===== config.mk =====
export PLATFORM = asap7
export DESIGN_NAME = sid_write_arbiter
export DESIGN_NICKNAME = d
export VERILOG_FILES = /design/src/rtl/sid_write_arbiter.sv
export SDC_FILE = /design/constraint.sdc
export NUM_CORES = 1
export LEC_CHECK = 0
export BUFFER_PORTS_ARGS = -buffer_cell BUFx2_ASAP7_75t_R
export CAP_MARGIN = 20
export CORE_MARGIN = 1
export CORE_UTILIZATION = 54
export CORNER = TC
export DETAILED_ROUTE_END_ITERATION = 8
export MAX_ROUTING_LAYER = M5
export PLACE_DENSITY = 0.83
export SKIP_CTS_REPAIR_TIMING = 1
export SLEW_MARGIN = 25
export SYNTH_ARGS = -nofsm -noshare
export SYNTH_HDL_FRONTEND = slang
export SYNTH_SLANG_ARGS = --single-unit

===== constraint.sdc =====
# times in ps, capacitances in fF
create_clock -name clk -period 360 [get_ports clk]
set_input_delay 72 -clock clk [delete_from_list [all_inputs] [get_ports clk]]
set_output_delay 72 -clock clk [all_outputs]
set_load 1 [all_outputs]

===== src/rtl/sid_write_arbiter.sv =====
// Round-robin arbiter sharing the SID register-write port between host (A) and
// sequencer (B); each accepted write is replayed as setup / strobe / hold.
module sid_write_arbiter #(
  parameter int LOCK_TIMEOUT = 64
) (
  input  logic       clk,
  input  logic       rst,
  input  logic       a_valid,
  output logic       a_ready,
  input  logic [2:0] a_addr,
  input  logic [1:0] a_voice,
  input  logic [7:0] a_data,
  input  logic       a_lock,
  input  logic       b_valid,
  output logic       b_ready,
  input  logic [2:0] b_addr,
  input  logic [1:0] b_voice,
  input  logic [7:0] b_data,
  input  logic       b_lock,
  output logic [2:0] sid_addr,
  output logic [1:0] sid_voice,
  output logic [7:0] sid_data,
  output logic       sid_we,
  output logic       busy,
  output logic [1:0] lock_owner,
  output logic       lock_timeout_err,
  output logic [15:0] wr_count,
  output logic [1:0] dbg_state
);

  typedef enum logic [1:0] {
    S_IDLE   = 2'd0,
    S_SETUP  = 2'd1,
    S_STROBE = 2'd2,
    S_HOLD   = 2'd3
  } state_t;

  localparam logic [1:0] OWN_NONE = 2'b00;
  localparam logic [1:0] OWN_A    = 2'b01;
  localparam logic [1:0] OWN_B    = 2'b10;
  localparam logic [7:0] TIMEOUT_LAST = 8'(LOCK_TIMEOUT - 1);

  state_t      state_q;
  logic [2:0]  addr_q;
  logic [1:0]  voice_q;
  logic [7:0]  data_q;
  logic        we_q;
  logic        busy_q;
  logic [1:0]  owner_q;
  logic        err_q;
  logic [15:0] count_q;
  logic        last_b_q;
  logic [7:0]  timer_q;

  logic window;
  logic owner_valid;
  logic timer_run;
  logic expire;
  logic grant_a;
  logic grant_b;
  logic accept;

  // Handshake: x_ready is a combinational function of state, lock, last grant and
  // both valids; a write transfers on any edge where x_valid & x_ready are both high.
  always_comb begin
    window      = (state_q == S_IDLE) || (state_q == S_HOLD);
    owner_valid = ((owner_q == OWN_A) && a_valid) || ((owner_q == OWN_B) && b_valid);
    timer_run   = (owner_q != OWN_NONE) && (state_q == S_IDLE) && !owner_valid;
    // The release is keyed on the count alone, so an owner returning on the
    // final idle cycle loses the lock instead of sneaking one more write in.
    expire      = (owner_q != OWN_NONE) && (state_q == S_IDLE) && (timer_q == TIMEOUT_LAST);
    grant_a     = 1'b0;
    grant_b     = 1'b0;
    case (owner_q)
      OWN_A:   grant_a = 1'b1;
      OWN_B:   grant_b = 1'b1;
      default: begin
        if (a_valid && b_valid) begin
          grant_a = last_b_q;
          grant_b = !last_b_q;
        end else begin
          grant_a = a_valid;
          grant_b = b_valid;
        end
      end
    endcase
    a_ready = window && a_valid && grant_a && !expire;
    b_ready = window && b_valid && grant_b && !expire;
    accept  = a_ready || b_ready;
  end

  always_ff @(posedge clk or posedge rst) begin
    if (rst) begin
      state_q  <= S_IDLE;
      addr_q   <= 3'd0;
      voice_q  <= 2'd0;
      data_q   <= 8'd0;
      we_q     <= 1'b0;
      busy_q   <= 1'b0;
      owner_q  <= OWN_NONE;
      err_q    <= 1'b0;
      count_q  <= 16'd0;
      last_b_q <= 1'b1;
      timer_q  <= 8'd0;
    end else begin
      case (state_q)
        S_IDLE: begin
          if (accept) begin
            state_q <= S_SETUP;
            busy_q  <= 1'b1;
          end
        end
        S_SETUP: begin
          state_q <= S_STROBE;
          we_q    <= 1'b1;
        end
        S_STROBE: begin
          state_q <= S_HOLD;
          we_q    <= 1'b0;
          count_q <= count_q + 16'd1;
        end
        default: begin
          if (accept) begin
            state_q <= S_SETUP;
          end else begin
            state_q <= S_IDLE;
            busy_q  <= 1'b0;
          end
        end
      endcase

      if (a_ready) begin
        addr_q   <= a_addr;
        voice_q  <= a_voice;
        data_q   <= a_data;
        last_b_q <= 1'b0;
        timer_q  <= 8'd0;
        if (a_lock)
          owner_q <= OWN_A;
        else if (owner_q == OWN_A)
          owner_q <= OWN_NONE;
      end else if (b_ready) begin
        addr_q   <= b_addr;
        voice_q  <= b_voice;
        data_q   <= b_data;
        last_b_q <= 1'b1;
        timer_q  <= 8'd0;
        if (b_lock)
          owner_q <= OWN_B;
        else if (owner_q == OWN_B)
          owner_q <= OWN_NONE;
      end else if (expire) begin
        owner_q <= OWN_NONE;
        err_q   <= 1'b1;
        timer_q <= 8'd0;
      end else if (timer_run) begin
        timer_q <= timer_q + 8'd1;
      end
    end
  end

  assign sid_addr         = addr_q;
  assign sid_voice        = voice_q;
  assign sid_data         = data_q;
  assign sid_we           = we_q;
  assign busy             = busy_q;
  assign lock_owner       = owner_q;
  assign lock_timeout_err = err_q;
  assign wr_count         = count_q;
  assign dbg_state        = state_q;

endmodule


==> results of run 1 <==
per-layer routing:
layer / routed length, um / up-vias / GRT usage, %
M1: - / 969 / -
M2: 228 / 1325 / 17.1
M3: 309 / 146 / 15.5
M4: 60 / 37 / 2.68
M5: 39 / 0 / 4.06
M6: 0 / 0 / -
M7: 0 / - / -
kinds of logic after synthesis:
| kind of cell | after synthesis |
|---|---|
| xor+xnor | 15 |
| flops | 45 |
| buf+inv | 65 |
| fa+ha+maj | 2 |
| simple gates | 66 |
| other cells | 1 |
| compound gates | 48 |
critical path, delay by kind of cell (launching register included):
kind,cells,cell delay (ps)
AOI/OAI and AO/OA,1,49
and+or+nand+nor,2,110
buffers and inverters,1,22
DFF,1,77
cells in the mapped netlist (5+ instances only):
master	count	area share [%]
INVx1	52	6.4
DFFASRHQNx1	45	48
NAND2x1	21	5.2
OA211x2	15	4.9
AOI22x1	14	5.7
XNOR2x2	13	5.9
AND2x2	12	3.0
OR3x1	10	2.5
OA21x2	7	2.0
NOR2x1	6	1.5
BUFx2	5	1.0
OAI21x1	5	1.6
OR2x2	5	1.2
report_power, final:
group / switching (W) / total, W / internal [W]
Combinational: 0.000191 / 0.000390 / 0.000199
Clock: 0.0000453 / 0.0000723 / 0.0000270
Sequential: 0.0000393 / 0.000229 / 0.000190
Total: 0.000275 / 0.000691 / 0.000416
final cells by class:
type	count	area (um2)
Multi-Input combinational cell	131	15.1
Tap cell	58	1.69
Timing Repair Buffer	80	6.14
Sequential cell	45	17.1
Inverter	56	2.52
Clock buffer	6	0.569
Tie cell	45	1.97
Fill cell	341	17.9
Clock inverter	1	0.0729
state kept, by name, summed over array words and instances (netlist names):
signal            cells
timer_q               8
dbg_state             2
sid_data              8
sid_addr              3
lock_owner            2
sid_voice             2
sid_we                1
lock_timeout_err      1
last_b_q              1
wr_count             16
busy                  1
final timing paths:
kind | endpoint | cells past startpoint | slack [ps] | from
max in group asynchronous | sid_voice[0] | 3 | 230 | rst
max reg2reg | sid_data[0] | 7 | 26 | timer_q[1]
min in group asynchronous | wr_count[11] | 2 | 37 | rst
min reg2reg | lock_timeout_err | 1 | 55 | lock_timeout_err
min | sid_data[6] | 3 | 34 | b_data[6]
max | b_ready | 4 | -26 | timer_q[1]
through the flow:
stage	area [um2]	hold WS, ps	cells
global route	45.1	29.7	422
CTS	44.7	32.1	418
detailed placement	44.0	56.1	411
global placement	44.0	55.7	411
finish	45.1	33.6	422
floorplan	37.5	53.9	286
==> out/results.ini, run 1 <==
[synth]
synth_cells = 242
ys_warn_count = 1
syn_area_per_cell_um2 = 0.147
synth_comb_area_leader = compound AO/OA/AOI/OAI gates
synth_ff_type = DFFASRHQNx1
mappedNetlistArea_um2 = 35.6
synthAdderAreaFrac_pct = 0.738
synth.distinct_cells = 30
synth-seq-area-share_pct = 48.0
synth_compound_area_share_pct = 17.5
ys_ff_latch = 45
synthXorXnorAreaFrac_pct = 6.76
async_flop_share_pct = 100
synth_simple_gate_area_share_pct = 17.3

[cells_and_area]
mostFrequentLayoutCells = 72 x BUFx2, 51 x INVx1, 45 x DFFASRHQNx1, 45 x TIEHIx1, 21 x NAND2x1
n_antenna_cell = 0
final_util_pct = 71.6
layout_commonest_cell = BUFx2
nets = 396
area_growth_pct = 26.7
drive_gt1_share_pct = 42.9

[cts]
cts_root_buf = BUFx2
cts_made_buffers = 5
cts_tree = done
cts_sinks = 45
clk_pin_slew_ps = 40
htreeDepth = 2
clock_latency_ps = 55
clock_path_buffers = 2

[pwr]
ir_drop_uv = 4470
finalPower_w = 0.000691
leakagePower_nw = 31.4
p_per_area_nw_per_um2 = 15300

[setup_path]
start_kind = flip-flop
worstSetupEndpointType = output pin
worstPathCellList = OR4x1, OR5x2, OA211x2, BUFx3
slowest_delay_ps = 77
path_class = flip-flop to output pin
cp_slowest_cell = DFFASRHQNx1
worst-endpoint-required_ps = 288
critPathArrivalTime_ps = 314
worstPathMaxFanout = 4

[run]
maxCapViolations = 0

[grt]
grt_usage_pct = 10.4
overflow = 0
grt_max_degree = 30
grt_pass1_wl_um = 1040
grt_pass1_vias = 2438

[routing]
drtPass1Iterations = 4
routed_wl_um = 637
route.detailed.drc = 0
avgRoutedWirePerCell_um = 1.51
drt.antenna.violating_nets = 0
routed_via_density = 5.87
dr_total_vias = 2477
drt_iter0_drc = 88

[die]
die_w_um = 10.1
initial_core_util_pct = 56.5
core-area_um2 = 63.0
dieHeight_um = 10.1
ios = 70
die-area_um2 = 102
row_count = 29

[sta]
hold_viol = 0
clock.fmax_ghz = 2.59
finalSetupTns_ps = -42.1
drv_slew = 0
rsz0062_at_grt = true
setup_viol = 2
fin_crit_ps = 386
fin_crit_sh_pct = 107
setup_ws_ps = -26.2
relSlewSlack_pct = 61.4
worst_pin_slew_ps = 124
finClkSkew_ps = 5.93

[hold_path]
hp-class = primary input to flip-flop

[placement]
portBuffers = 69
preCtsSetupSlack_ps = 21.9
dpl.hpwl_um = 514
routabilityCongestion = 0.585

[status]
status = complete, but fails checks
violations = setup timing

Power figures use the tool's default switching activity.
==> inputs of run 2 (changes only) <==
Settings changed: ABC_AREA set to 1, CORE_UTILIZATION 54 to 55, PLACE_DENSITY 0.83 to 0.84.
==> out/results.ini, run 2 <==
[cells_and_area]
layout_commonest_cell = BUFx2  ; unchanged
fill_cells = 349  ; was 341
n_antenna_cell = 0  ; unchanged
area_growth_pct = 26.2  ; was 26.7%
register_area_um2 = 17.1  ; unchanged
mostFrequentLayoutCells = 73 x BUFx2, 60 x INVx1, 45 x DFFASRHQNx1, 45 x TIEHIx1, 24 x BUFx3  ; was 72 x BUFx2, 51 x INVx1, 45 x DFFASRHQNx1, 45 x TIEHIx1, 21 x NAND2x1
nets = 440  ; was 396
final_util_pct = 72.6  ; was 71.6%
largest_reg_flops = 16  ; unchanged
drive_gt1_share_pct = 34.5  ; was 42.9%
multiInputGateArea_um2 = 17.3  ; was 15.1 um2
final_cells = 469  ; was 422

[routing]
drt.antenna.violating_nets = 0  ; unchanged
route.detailed.drc = 0  ; unchanged
drt_iter0_drc = 19  ; was 88
avgRoutedWirePerCell_um = 1.50  ; was 1.51 um
routed_wl_um = 703  ; was 637 um
routed_via_density = 5.74  ; was 5.87
dr_total_vias = 2691  ; was 2477
drtPass1Iterations = 4  ; unchanged

[setup_path]
worstSetupEndpointType = output pin  ; unchanged
critPathArrivalTime_ps = 282  ; was 314 ps
path_class = flip-flop to output pin  ; unchanged
worstPathMaxFanout = 7  ; was 4
worst-endpoint-required_ps = 288  ; about the same
start_kind = flip-flop  ; unchanged
r2r_start = dbg_state[0]  ; was timer_q[1]
r2r_cells = 8  ; was 7
cp-startpoint = dbg_state[0]  ; was timer_q[1]

[cts]
clk_pin_slew_ps = 43  ; was 40 ps
clock_latency_ps = 57  ; was 55 ps
cts_tree = done  ; unchanged
htreeDepth = 2  ; unchanged
cts_sinks = 45  ; unchanged
cts_made_buffers = 5  ; unchanged
cts_root_buf = BUFx2  ; unchanged
clock_path_buffers = 2  ; unchanged

[sta]
relSlewSlack_pct = 59.1  ; was 61.4%
finalSetupTns_ps = 0  ; was -42.1 ps
hold_viol = 0  ; unchanged
setup_ws_ps = 6.16  ; was -26.2 ps
worst_pin_slew_ps = 131  ; was 124 ps
drv_slew = 0  ; unchanged
rsz0062_at_grt = true  ; unchanged
finClkSkew_ps = 6.80  ; was 5.93 ps
fin_crit_ps = 354  ; was 386 ps
fin_crit_sh_pct = 98.3  ; was 107%
setup_viol = 0  ; was 2
clock.fmax_ghz = 2.83  ; was 2.59 GHz

[synth]
async_flop_share_pct = 100  ; unchanged
mappedNetlistArea_um2 = 39.0  ; was 35.6 um2
syn_area_per_cell_um2 = 0.143  ; was 0.147 um2
synth_top_cell_by_area = DFFASRHQNx1  ; unchanged
ys_ff_latch = 45  ; unchanged
synth.distinct_cells = 32  ; was 30
yosys-top-cells-count = 61 x INVx1, 45 x DFFASRHQNx1, 23 x NAND2x1  ; was 52 x INVx1, 45 x DFFASRHQNx1, 21 x NAND2x1
ys_top_cells_by_area = DFFASRHQNx1 44%, INVx1 6.8%, AOI21x1 6.0%  ; was DFFASRHQNx1 48%, INVx1 6.4%, XNOR2x2 5.9%
synth_ff_type = DFFASRHQNx1  ; unchanged
yosys.area.top_type_share_pct = 43.7  ; was 48.0%
synth_cells = 273  ; was 242
synth-seq-area-share_pct = 43.7  ; was 48.0%
ys_warn_count = 1  ; unchanged
yosys.cell_count.top_type = INVx1  ; unchanged

[grt]
overflow = 0  ; unchanged
grt_pass1_wl_um = 1110  ; was 1040 um
grt_max_degree = 45  ; was 30
grt_pass1_vias = 2558  ; was 2438
grt_usage_pct = 10.2  ; was 10.4%

[pwr]
pwr-share-comb_pct = 56.8  ; was 56.4%
clkPwrFrac_pct = 11.5  ; was 10.5%
p_int_w = 0.000434  ; was 0.000416 W
leakagePower_nw = 35.0  ; was 31.4 nW
ir_drop_uv = 4630  ; was 4470 uV
power.share.sequential_pct = 31.7  ; was 33.1%
finalPower_w = 0.000755  ; was 0.000691 W
p_per_area_nw_per_um2 = 15300  ; about the same
p_sw_share_pct = 42.5  ; was 39.8%
power_switching_w = 0.000321  ; was 0.000275 W

[die]
initial_core_util_pct = 57.6  ; was 56.5%
die_w_um = 10.4  ; was 10.1 um
die-area_um2 = 109  ; was 102 um2
ios = 70  ; unchanged
dieHeight_um = 10.4  ; was 10.1 um
core-area_um2 = 67.8  ; was 63.0 um2
row_count = 30  ; was 29

[placement]
post-place-cells = 443  ; was 411
preCtsSetupSlack_ps = 40.6  ; was 21.9 ps
routabilityCongestion = 0.572  ; was 0.585
dpl.hpwl_um = 555  ; was 514 um
portBuffers = 69  ; unchanged

[run]
maxCapViolations = 0  ; unchanged

[status]
status = finished, final reports clean  ; was complete, but fails checks

[hold_path]
hp-class = primary input to async pin  ; was primary input to flip-flop

## run 2: worst max-delay path: stages, from the launching register on
cell         delay (ps)
DFFASRHQNx1          92
NAND2x2              33
NOR3x2               23
NAND2x2              26
AND2x6               31
BUFx6f               17
## run 2: final cells by class
class,count,share of cell area [%]
Clock buffer,7,1.57
Clock inverter,1,0.178
Inverter,66,6.31
Multi-Input combinational cell,152,35.1
Sequential cell,45,34.6
Tap cell,60,3.55
Tie cell,45,4.00
Timing Repair Buffer,93,14.6
## run 2: kinds of logic (layout without fill, tap and decap cells)
family	after synthesis	count (layout)	share of synthesized area, %
other	1	45	0.112
AO/OA/AOI/OAI	48	48	14.8
flip-flops	45	45	43.7
buffers and inverters	75	167	11.9
AND/OR/NAND/NOR	90	90	23.7
XOR/XNOR	14	14	5.79
## run 2: through the flow
stage | hold WS [ps] | area (um2)
final | 4.62 | 49.3
after global routing | 0.769 | 49.3
after CTS | 3.37 | 47.6
after detailed placement | 57.2 | 46.7
after global placement | 56.8 | 46.7
after floorplan | 55.5 | 41.0
## run 2: power by group through the flow
stage	Sequential, W	Combinational, W	Clock (W)
2_1_floorplan	0.000241	0.000346	0
3_3_place_gp	0.000244	0.000386	0
3_5_place_dp	0.000245	0.000391	0
4_1_cts	0.000240	0.000392	0.0000874
5_1_grt	0.000243	0.000451	0.0000909
6_report	0.000239	0.000429	0.0000866
## run 2: routing by layer
metal  global-route usage [%]  routed length (um)
M6                          -                   0
M4                       2.40                  52
M2                       16.3                 254
M7                          -                   0
M3                       15.9                 355
M5                       3.69                  41
## run 2: final timing paths
path                                to  slack (ps)
min in group clk           sid_addr[1]          31
setup reg to reg                  busy          41
hold reg to reg            sid_data[7]          54
max in group asynchronous   timer_q[5]         268
setup / recovery               b_ready           6
hold / removal                last_b_q           5
